## config.mk

```make
export PLATFORM = ihp-sg13g2
export DESIGN_NAME = uart_tx_arbiter
export DESIGN_NICKNAME = d
export VERILOG_FILES = /design/src/rtl/uart_tx_arbiter.sv
export SDC_FILE = /design/constraint.sdc
export NUM_CORES = 1
export LEC_CHECK = 0
export BUFFER_PORTS_ARGS = -buffer_cell sg13g2_buf_2
export CORE_AREA = 35 35 127 130
export DETAILED_ROUTE_END_ITERATION = 12
export DIE_AREA = 0 0 162 165
export PLACE_DENSITY = 0.74
export SLEW_MARGIN = 20
export SYNTH_ARGS = -nofsm -noshare
export SYNTH_HDL_FRONTEND = slang
export SYNTH_SLANG_ARGS = --single-unit
```

## constraint.sdc

```tcl
create_clock -name clk -period 1.35 [get_ports clk]
set_input_delay 0.405 -clock clk [delete_from_list [all_inputs] [get_ports clk]]
set_output_delay 0.405 -clock clk [all_outputs]
set_load 0.005 [all_outputs]
```

## src/rtl/uart_tx_arbiter.sv

```systemverilog
// uart_tx_arbiter: round-robin sharing of one 8N1 UART transmitter between
// NUM_REQ byte-stream requesters, with message locking and a hold timeout.
module uart_tx_arbiter #(
    parameter int NUM_REQ      = 4,
    parameter int HOLD_TIMEOUT = 12000
) (
    input  logic                 clk,
    input  logic                 rst,
    input  logic [NUM_REQ-1:0]   req_valid,
    input  logic [8*NUM_REQ-1:0] req_data,
    input  logic [NUM_REQ-1:0]   req_last,
    output logic [NUM_REQ-1:0]   req_ready,
    output logic [7:0]           tx_byte,
    output logic                 tx_start,
    input  logic                 tx_busy,
    output logic [NUM_REQ-1:0]   grant,
    output logic                 timeout
);

    localparam int unsigned NR = NUM_REQ;
    localparam int IW = $clog2(NUM_REQ);
    localparam int CW = $clog2(HOLD_TIMEOUT + 1);
    localparam logic [CW-1:0] HOLD_LAST = CW'(HOLD_TIMEOUT - 1);
    localparam logic [IW-1:0] IDX_MAX   = IW'(NUM_REQ - 1);

    typedef enum logic [1:0] {
        S_IDLE,
        S_ACK,
        S_DRAIN,
        S_HOLD
    } state_e;

    state_e               state_q, state_d;
    logic [IW-1:0]        ptr_q, ptr_d;
    logic [IW-1:0]        owner_q, owner_d;
    logic [NUM_REQ-1:0]   grant_q, grant_d;
    logic [7:0]           tx_byte_q, tx_byte_d;
    logic                 last_q, last_d;
    logic                 tx_start_q, tx_start_d;
    logic [NUM_REQ-1:0]   req_ready_q, req_ready_d;
    logic                 timeout_q, timeout_d;
    logic [CW-1:0]        hold_cnt_q, hold_cnt_d;

    logic                 found;
    logic [IW-1:0]        sel_idx;
    logic [IW-1:0]        cand_idx;
    logic                 capture;
    logic [IW-1:0]        cap_idx;
    logic [IW-1:0]        nxt_ptr;

    // Round-robin search: first valid requester starting at ptr, wrapping.
    always_comb begin
        found    = 1'b0;
        sel_idx  = '0;
        cand_idx = '0;
        for (int unsigned k = 0; k < NR; k++) begin
            cand_idx = IW'((32'(ptr_q) + k) % NR);
            if (!found && req_valid[cand_idx]) begin
                found   = 1'b1;
                sel_idx = cand_idx;
            end
        end
    end

    // Pointer value used when the current owner releases its lock.
    always_comb begin
        nxt_ptr = (owner_q == IDX_MAX) ? '0 : owner_q + 1'b1;
    end

    // Next-state and output computation for the arbitration sequencer.
    always_comb begin
        state_d     = state_q;
        ptr_d       = ptr_q;
        owner_d     = owner_q;
        grant_d     = grant_q;
        tx_byte_d   = tx_byte_q;
        last_d      = last_q;
        tx_start_d  = 1'b0;
        req_ready_d = '0;
        timeout_d   = 1'b0;
        hold_cnt_d  = hold_cnt_q;
        capture     = 1'b0;
        cap_idx     = sel_idx;

        case (state_q)
            S_IDLE: begin
                if (!tx_busy && found) begin
                    capture = 1'b1;
                    cap_idx = sel_idx;
                end
            end
            S_ACK: begin
                if (tx_busy) begin
                    state_d = S_DRAIN;
                end
            end
            S_DRAIN: begin
                if (!tx_busy) begin
                    if (last_q) begin
                        grant_d = '0;
                        ptr_d   = nxt_ptr;
                        state_d = S_IDLE;
                    end else begin
                        hold_cnt_d = '0;
                        state_d    = S_HOLD;
                    end
                end
            end
            S_HOLD: begin
                // Owner valid wins over the terminal count.
                if (req_valid[owner_q]) begin
                    capture = 1'b1;
                    cap_idx = owner_q;
                end else if (hold_cnt_q == HOLD_LAST) begin
                    timeout_d  = 1'b1;
                    grant_d    = '0;
                    ptr_d      = nxt_ptr;
                    hold_cnt_d = '0;
                    state_d    = S_IDLE;
                end else begin
                    hold_cnt_d = hold_cnt_q + 1'b1;
                end
            end
            default: begin
                state_d = S_IDLE;
            end
        endcase

        if (capture) begin
            owner_d     = cap_idx;
            grant_d     = NUM_REQ'(1) << cap_idx;
            req_ready_d = NUM_REQ'(1) << cap_idx;
            tx_byte_d   = req_data[{cap_idx, 3'b000} +: 8];
            last_d      = req_last[cap_idx];
            tx_start_d  = 1'b1;
            state_d     = S_ACK;
        end
    end

    // State and output registers with synchronous reset.
    always_ff @(posedge clk) begin
        if (rst) begin
            state_q     <= S_IDLE;
            ptr_q       <= '0;
            owner_q     <= '0;
            grant_q     <= '0;
            tx_byte_q   <= '0;
            last_q      <= 1'b0;
            tx_start_q  <= 1'b0;
            req_ready_q <= '0;
            timeout_q   <= 1'b0;
            hold_cnt_q  <= '0;
        end else begin
            state_q     <= state_d;
            ptr_q       <= ptr_d;
            owner_q     <= owner_d;
            grant_q     <= grant_d;
            tx_byte_q   <= tx_byte_d;
            last_q      <= last_d;
            tx_start_q  <= tx_start_d;
            req_ready_q <= req_ready_d;
            timeout_q   <= timeout_d;
            hold_cnt_q  <= hold_cnt_d;
        end
    end

    assign req_ready = req_ready_q;
    assign tx_byte   = tx_byte_q;
    assign tx_start  = tx_start_q;
    assign grant     = grant_q;
    assign timeout   = timeout_q;

endmodule

```

==> out/metrics.yaml, run 1 <==
run_status:
  status: "finished, final reports clean"
critical_path:
  crit_family: "simple AND/OR/NAND/NOR gates"
  cp_slowest_stage_delay_ps: 230
  cp-end-kind: "flop"
  arrival_ps: 1440
  critical_path_buf_inv_count: 2
  critPathRequiredTime_ps: 1450
  cp-start-kind: "input port"
  path_class: "in -> reg"
  crit_chain: "buf_2 -> mux4_1 -> nand2b_2 -> a21oi_2 -> buf_1 -> nand4_1 -> xnor2_1 -> nor2_1"
  cp_max_fo: 6
  slowest_stage: "mux4_1"
yosys:
  synth_ff_type: "dfrbpq_1"
  ys_types: 36
  yosys-top-cells-count: "dfrbpq_1 (39), nor2_1 (20), a21o_1 (15)"
  yosysMostFrequentCell: "dfrbpq_1"
  synth.top_cell.area_share_pct: 47.3
  ys_warn_count: 1
  syn_area_um2: 4040
  yosysSeqAreaShare_pct: 47.3
  synth_cells: 213
  synth_area_per_cell_um2: 19.0
  yosysTopAreaCell: "dfrbpq_1"
  synthTopCellsByArea: "dfrbpq_1 (47%), mux4_1 (9.4%), a21o_1 (4.7%)"
  ys_ff_latch: 39
floorplan:
  chipWidth_um: 162
  dieArea_um2: 26700
  ios: 61
  fp.coreArea_um2: 8320
  start_util_pct: 48.6
  die_y_um: 165
  num_rows: 24
  taps: 0
timing:
  drv_slew: 0
  tns_ps: 0
  post-route-period-util_pct: 98.9
  finalClockSkew_ps: 2.81
  hold_viol: 0
  relSlewSlack_pct: 91.5
  setup_viol: 0
  worst_slew_pin_slew_ps: 214
  grt_setup_unrepaired: "true"
  whs_ps: 297
  fmax_ghz: 0.749
  fin_ws_ps: 14.9
  drv_fanout: 0
  fin_crit_ps: 1340
drt:
  wl_metal2_um: 5250
  postRouteAntennaNets: 0
  dr.pass1.iters: 4
  via_per_inst: 5.31
  wl_per_cell_um: 24.7
  drt_first_iter_violations: 106
  drc_errors: 0
  routed_wirelength_um: 8700
  route.metal4.wl_um: 173
  wl_metal3_um: 3280
  dr_total_vias: 1868
pwr:
  p_leak_nw: 221
  fin_total_pwr_mw: 2.44
  ir_worst_vdd_v: 0.00288
  p_per_area_nw_per_um2: 466
grt:
  grt_pass1_wl_um: 12500
  grt_max_degree: 9
  first_global_vias: 1930
  antenna_found_initial: 0
  grt_usage_pct: 4.27
  overflow: 0
clock_tree:
  clkSlewWorstSetupHoldPaths_ps: 40
  cts_sinks: 39
  htreeDepth: 3
  cts-root-buf: "buf_4"
  clock_latency_ps: 220
  numCtsBuffers: 9
  cts_tree: "done"
  cts_buffer_depth: 2
  cts-hold-fix-buffers: 0
final_layout:
  postLayoutCellArea_um2: 5230
  drive_gt1_share_pct: 25.9
  area_growth_pct: 29.3
  fillCellCount: 432
  fin_nets: 396
  final_core_util_pct: 62.8
  stdcell_count: 352
  diodes: 0
placed_design:
  placedInstanceArea_um2: 5020
  hpwl_um: 7220
  dp.cells: 335
  pre_cts_ws_ps: -265
  io_buffers: 60
  gp_congestion: 0.523
hold_path:
  hp-class: "reg -> reg"
flow_run:
  maxCapViolCount: 0
==> path summary, 6_finish.rpt <==
kind	start	end	slack, ps	cells after the start
setup / recovery	req_valid[0]	hold_cnt_q[12]	10	8
hold / removal	grant[2]	grant[2]	300	2
setup reg to reg	owner_q[0]	hold_cnt_q[12]	50	7
hold reg to reg	grant[2]	grant[2]	300	2
==> state kept, by name (all words and copies together) (netlist names) <==
register / cells
last_q: 1
grant: 4
owner_q: 2
hold_cnt_q: 14
tx_start: 1
req_ready: 4
state_q: 2
ptr_q: 2
tx_byte: 8
timeout: 1
==> repair_timing <==
item | CTS | global route
pin swaps | 1 | 5
endpoints found under the setup margin | 3 | 27
resized for setup | 0 | 6
setup buffers | 4 | 3
==> cell type report <==
cell class	count	area [um^2]	area share, %
tie	39	283	5.42
clock buffer	9	131	2.50
inverter	12	67.1	1.28
timing repair buffer	102	943	18.1
multi-input combinational	150	1880	36.0
sequential	39	1920	36.7
clock inverter	1	5.44	0.104
==> cells in the final DEF, fill, tap and decap left out <==
| master | n |
|---|---|
| a21o_1 | 15 |
| a21oi_1 | 3 |
| a21oi_2 | 1 |
| a221oi_1 | 1 |
| a22oi_1 | 2 |
| and2_1 | 14 |
| and2_2 | 1 |
| and3_1 | 3 |
| and3_2 | 1 |
| and4_1 | 2 |
| buf_1 | 33 |
| buf_2 | 63 |
| buf_4 | 10 |
| buf_8 | 5 |
| dfrbpq_1 | 36 |
| dfrbpq_2 | 3 |
| inv_1 | 12 |
| inv_2 | 1 |
| mux2_1 | 6 |
| mux4_1 | 10 |
| nand2_1 | 9 |
| nand2_2 | 2 |
| nand2b_1 | 4 |
| nand2b_2 | 2 |
| nand3_1 | 12 |
| nand4_1 | 4 |
| nor2_1 | 20 |
| nor2b_1 | 3 |
| nor3_1 | 6 |
| nor3_2 | 1 |
| nor4_1 | 5 |
| nor4_2 | 1 |
| o21ai_1 | 6 |
| or2_1 | 1 |
| or3_1 | 1 |
| tiehi | 39 |
| xnor2_1 | 1 |
| xor2_1 | 13 |
==> routing by layer <==
metal / track usage [%] / share of wire [%]
Metal5: 0 / 0
Metal4: 0 / 2.0
Metal3: 5.93 / 38
Metal2: 11.9 / 60
==> cells by family after synthesis <==
| logic type | share of synthesized area [%] |
|---|---|
| AO/OA/AOI/OAI | 7.99 |
| buffers and inverters | 6.56 |
| AND/OR/NAND/NOR | 20.8 |
| other | 0.180 |
| multiplexers | 12.1 |
| XOR/XNOR | 5.03 |
| flip-flops | 47.3 |
==> worst min-delay path: stages, from the launching register on <==
cell and delay, ps:
dfrbpq_1 180, nand3_1 40, o21ai_1 40
==> where the power goes <==
part / internal [mW] / total [mW] / switching, mW
clock network: 0.246 / 0.499 / 0.252
registers: 1.62 / 1.64 / 0.0155
logic: 0.167 / 0.299 / 0.132
total: 2.03 / 2.44 / 0.400
Power figures use the tool's default switching activity.
==> inputs of run 2 (changes only) <==
--- a/config.mk
+++ b/config.mk
@@ -6,9 +6,9 @@
 export NUM_CORES = 1
 export LEC_CHECK = 0
 export BUFFER_PORTS_ARGS = -buffer_cell sg13g2_buf_2
-export CORE_AREA = 35 35 127 130
+export CORE_AREA = 22 22 114 117
 export DETAILED_ROUTE_END_ITERATION = 12
-export DIE_AREA = 0 0 162 165
+export DIE_AREA = 0 0 136 139
 export PLACE_DENSITY = 0.74
 export SLEW_MARGIN = 20
 export SYNTH_ARGS = -nofsm -noshare
==> run 2 against run 1 <==
Against the previous run: final cell count grew 1.1%; global-route usage increased by 1.7 points; count of clock-buffer cells in the layout stayed put; total power is 0.31% higher; critical path type unchanged; sequential share of layout area fell by 0.36 points; largest cell class unchanged.
==> out/metrics.yaml, run 2 (synthesized netlist as in run 1, its figures left out) <==
run_status:
  status: "finished, final reports clean"
flow_run:
  maxCapViolCount: 0
floorplan:
  chipWidth_um: 136
  die_y_um: 139
  fp.coreArea_um2: 8320
  num_rows: 24
  dieArea_um2: 18900
  taps: 0
  start_util_pct: 48.6
  ios: 61
pwr:
  p_per_area_nw_per_um2: 462
  ir_worst_vdd_v: 0.00243
  p_leak_nw: 216
  fin_total_pwr_mw: 2.44
final_layout:
  diodes: 0
  area_growth_pct: 30.7
  fillCellCount: 442
  drive_gt1_share_pct: 27.5
  final_cell_mix: "buf_2 (67), tiehi (39), dfrbpq_1 (35), buf_1 (33), nor2_1 (20)"
  stdcell_count: 356
  fin_nets: 400
  layout_commonest_cell: "buf_2"
  largest_reg_flops: 14
  regMostFlops: "hold_cnt_q"
clock_tree:
  numCtsBuffers: 9
  clock_latency_ps: 230
  htreeDepth: 3
  cts-root-buf: "buf_4"
  cts_sinks: 39
  cts_buffer_depth: 2
  clkSlewWorstSetupHoldPaths_ps: 40
  cts_tree: "done"
placed_design:
  io_buffers: 60
  gp_congestion: 0.494
  pre_cts_ws_ps: -234
  hpwl_um: 6510
  dp.cells: 339
drt:
  dr.pass1.iters: 4
  drc_errors: 0
  wl_metal3_um: 3010
  postRouteAntennaNets: 0
  wl_per_cell_um: 22.5
  top_layer: "Metal4"
  wl_metal2_um: 4900
  drt_first_iter_violations: 85
  via_per_inst: 5.17
  dr_total_vias: 1842
  route.metal4.wl_um: 118
  routed_wirelength_um: 8020
critical_path:
  arrival_ps: 1430
  path_class: "in -> reg"
  cp-end-kind: "flop"
  cp_max_fo: 6
  critPathRequiredTime_ps: 1460
  cp-start-kind: "input port"
timing:
  relSlewSlack_pct: 92.1
  fmax_ghz: 0.758
  tns_ps: 0
  drv_slew: 0
  setup_viol: 0
  finalClockSkew_ps: 3.67
  post-route-period-util_pct: 97.8
  fin_ws_ps: 30.3
  drv_fanout: 0
  grt_setup_unrepaired: "true"
  hold_viol: 0
  fin_crit_ps: 1320
  worst_slew_pin_slew_ps: 198
grt:
  grt_usage_pct: 6.01
  first_global_vias: 1921
  grt_pass1_wl_um: 12300
  grt_max_degree: 9
  antenna_found_initial: 0
  overflow: 0
hold_path:
  hp-class: "reg -> reg"
## run 2: cell types whose count changed in the layout (fill, tap and decap cells not counted)
| cell | delta |
|---|---|
| nor2b_2 | +1 |
| buf_4 | -1 |
| dfrbpq_2 | +1 |
| dfrbpq_1 | -1 |
| buf_2 | +4 |
| buf_8 | +1 |
| nand2b_1 | -1 |
| nand2b_2 | +1 |
| nor2b_1 | -1 |
## run 2: area by class of cell
| type | count | area [um^2] | area share, % |
|---|---|---|---|
| tie | 39 | 283 | 5.36 |
| sequential | 39 | 1920 | 36.3 |
| multi-input combinational | 150 | 1890 | 35.8 |
| clock inverter | 1 | 5.44 | 0.103 |
| timing repair buffer | 106 | 989 | 18.7 |
| inverter | 12 | 67.1 | 1.27 |
| clock buffer | 9 | 131 | 2.47 |
## run 2: report_power, final
| group | total, mW | switching, mW | internal [mW] |
|---|---|---|---|
| Clock | 0.503 | 0.257 | 0.246 |
| Combinational | 0.299 | 0.130 | 0.169 |
| Sequential | 1.64 | 0.0177 | 1.62 |
| Total | 2.44 | 0.404 | 2.04 |
## run 2: worst max-delay path: stages
cell    delay [ps]
buf_2           80
buf_1           80
nor4_1         190
nor4_1         100
or2_1          140
nor2_1         120
buf_2          140
and2_1         100
a21o_1          70
## run 2: per-stage QoR
stage	hold WS [ps]	area, um^2	util [%]
2_1_floorplan	274	4330	-
6_report	297	5280	63.5
5_1_grt	319	5280	63.5
4_1_cts	298	5210	62.7
3_3_place_gp	278	5060	60.9
3_5_place_dp	286	5060	60.9
## run 2: path summary, 6_finish.rpt
path	depth (start not counted)	endpoint	startpoint	slack, ps
setup / recovery	9	tx_byte[3]	req_valid[2]	30
hold / removal	2	grant[2]	grant[2]	300
setup reg to reg	7	hold_cnt_q[12]	owner_q[0]	60
hold reg to reg	2	grant[2]	grant[2]	300
## run 2: layer usage
layer,track usage (%),vias up
Metal1,-,1035
Metal2,16.5,785
Metal3,8.38,22
Metal4,0,0
Metal5,0,-
## run 2: timing repair
| action | in CTS | in global routing |
|---|---|---|
| hold buffers | 0 | 0 |
| gates resized for setup | 1 | 10 |
| setup buffers | 2 | 5 |
| pin swaps | 1 | 12 |
| setup endpoints to repair | 6 | 26 |
==> inputs of run 3 (changes only) <==
--- a/config.mk
+++ b/config.mk
@@ -5,7 +5,7 @@
 export SDC_FILE = /design/constraint.sdc
 export NUM_CORES = 1
 export LEC_CHECK = 0
-export BUFFER_PORTS_ARGS = -buffer_cell sg13g2_buf_2
+export BUFFER_PORTS_ARGS = -buffer_cell sg13g2_buf_4
 export CORE_AREA = 22 22 114 117
 export DETAILED_ROUTE_END_ITERATION = 12
 export DIE_AREA = 0 0 136 139
==> run 3 against run 2 <==
Against the previous run: clock power increased by 1%; sequential share of layout area decreased by 2.2 points; fmax decreased by 0.92%; clock skew increased by 5.0 ps; utilization increased by 4.1 points; setup slack got worse by 12 ps; die area unchanged; worst hold slack improved by 5.8 ps; final cell count decreased by 1.7%; total power increased by 2.4%; via count increased by 0.43%; non-clock buffer count decreased by 6; highest routed layer unchanged.
==> out/metrics.yaml, run 3 (synthesized netlist as in run 1, its figures left out) <==
floorplan:
  num_rows: 24
  dieArea_um2: 18900
  ios: 61
  taps: 0
  die_y_um: 139
  fp.coreArea_um2: 8320
  start_util_pct: 48.6
  chipWidth_um: 136
pwr:
  p_int_mw: 2.09
  p_switching_mw: 0.415
  power_frac_clock_pct: 20.3
  pwr-share-seq_pct: 65.4
  p_per_area_nw_per_um2: 445
  comb_power_share_pct: 14.3
  switching_share_pct: 16.6
  ir_worst_vdd_v: 0.00540
  p_leak_nw: 205
final_layout:
  stdcell_count: 350
  drive_gt1_share_pct: 28.3
  fillCellCount: 427
  area_growth_pct: 39.1
  postLayoutCellArea_um2: 5620
  diodes: 0
  largest_reg_flops: 14
  fin_nets: 394
  regMostFlops: "hold_cnt_q"
  final_cell_mix: "buf_4 (69), tiehi (39), dfrbpq_1 (37), buf_1 (25), nor2_1 (19)"
  layout_commonest_cell: "buf_4"
placed_design:
  dp.cells: 337
  placedInstanceArea_um2: 5390
  gp_congestion: 0.496
  hpwl_um: 6780
  pre_cts_ws_ps: -213
  io_buffers: 60
critical_path:
  worstReg2RegEnd: "tx_byte[5]"
  slowest_stage: "mux4_1"
  cp-start-kind: "input port"
  worst-r2r-cell-count: 7
  critPathRequiredTime_ps: 1460
  cp_max_fo: 8
  cp-end-kind: "flop"
  critical_path_buf_inv_count: 3
  path_class: "in -> reg"
  crit_family: "multiplexers"
  r2r-start: "owner_q[1]"
  ff2ff_setup_slack_ps: 50
  cp_slowest_stage_delay_ps: 240
  crit_chain: "buf_4 -> buf_1 -> mux2_1 -> nand2_1 -> nand4_1 -> a22oi_1 -> buf_8 -> mux4_1 -> a21o_1"
  arrival_ps: 1440
clock_tree:
  clock_latency_ps: 230
  cts_sinks: 39
  cts_tree: "done"
  htreeDepth: 3
  cts-root-buf: "buf_4"
  clkSlewWorstSetupHoldPaths_ps: 40
  numCtsBuffers: 9
  cts_buffer_depth: 2
hold_path:
  min_to: "grant[2]"
  worstHoldPathCells: 2
  hp-class: "reg -> reg"
  hp-start: "grant[2]"
grt:
  first_global_vias: 1890
  grt_usage_pct: 6.08
  overflow: 0
  antenna_found_initial: 0
  grt_max_degree: 9
  grt_pass1_wl_um: 12400
run_status:
  status: "finished, final reports clean"
drt:
  wl_metal3_um: 3060
  top_layer: "Metal4"
  routed_wirelength_um: 8170
  wl_metal2_um: 5020
  postRouteAntennaNets: 0
  wl_per_cell_um: 23.3
  route.metal4.wl_um: 97
  drc_errors: 0
  drt_first_iter_violations: 105
  via_per_inst: 5.29
  dr_total_vias: 1850
  dr.pass1.iters: 4
timing:
  setup_viol: 0
  hold_viol: 0
  fmax_ghz: 0.751
  finalClockSkew_ps: 8.66
  fin_ws_ps: 18.0
  whs_ps: 303
  drv_fanout: 0
  fin_crit_ps: 1330
  post-route-period-util_pct: 98.7
  relSlewSlack_pct: 91.1
  grt_setup_unrepaired: "true"
  drv_slew: 0
  worst_slew_pin_slew_ps: 223
flow_run:
  maxCapViolCount: 0
-- run 3: cell count changes in the layout (fill, tap and decap cells not counted), sizes merged --
cell and change:
buf -6
-- run 3: area by class of cell --
| type | instances | area (um^2) | area share (%) |
|---|---|---|---|
| flip-flops and latches | 39 | 1910 | 34.1 |
| multi-input cells | 150 | 1900 | 33.7 |
| repair buffers | 100 | 1320 | 23.5 |
| tie cells | 39 | 283 | 5.04 |
| clock buffers | 9 | 131 | 2.32 |
| inverters | 12 | 70.8 | 1.26 |
| clock inverters | 1 | 5.44 | 0.0969 |
-- run 3: tightest hold or removal path: cells and delay by family, from the launching register on --
kind,cells,cell delay (ps)
DFF,1,180
and+or+nand+nor,1,50
AOI/OAI and AO/OA,1,40
-- run 3: repair_timing --
item,in CTS,in global routing
setup endpoints to repair,0,27
hold buffers,0,0
hold endpoints to repair,0,0
setup buffers,0,3
resized for setup,0,13
-- run 3: metrics by stage --
| step | utilization, % | power [mW] | setup TNS (ps) |
|---|---|---|---|
| 2_1_floorplan | - | 1.83 | -28.4 |
| 3_5_place_dp | 64.7 | 1.99 | -5180 |
| 5_1_grt | 67.6 | 2.58 | -86.9 |
| 3_3_place_gp | 64.7 | 1.99 | -5000 |
| 4_1_cts | 66.4 | 2.50 | 0 |
| 6_report | 67.6 | 2.50 | 0 |
-- run 3: worst max path at each step --
stage	from	endpoint	slack, ps	cells after the start
6_report	req_valid[2]	tx_byte[5]	20	9
2_1_floorplan	req_valid[0]	tx_byte[5]	-30	8
5_1_grt	owner_q[0]	grant[2]	-40	8
4_1_cts	req_valid[2]	tx_byte[3]	20	9
3_5_place_dp	req_valid[2]	tx_byte[5]	-210	9
3_3_place_gp	req_valid[2]	tx_byte[3]	-200	9
-- run 3: power by group through the flow --
stage          logic (mW)  clock network [mW]  registers (mW)
3_3_place_gp        0.335                   0            1.65
2_1_floorplan       0.173                   0            1.65
3_5_place_dp        0.339                   0            1.66
4_1_cts             0.341               0.524            1.64
5_1_grt             0.385               0.562            1.64
6_report            0.357               0.508            1.64
-- run 3: metal layers --
metal	GRT usage, %	up-vias
Metal4	0	0
Metal3	8.18	20
Metal1	-	1021
Metal5	0	-
Metal2	17.1	809
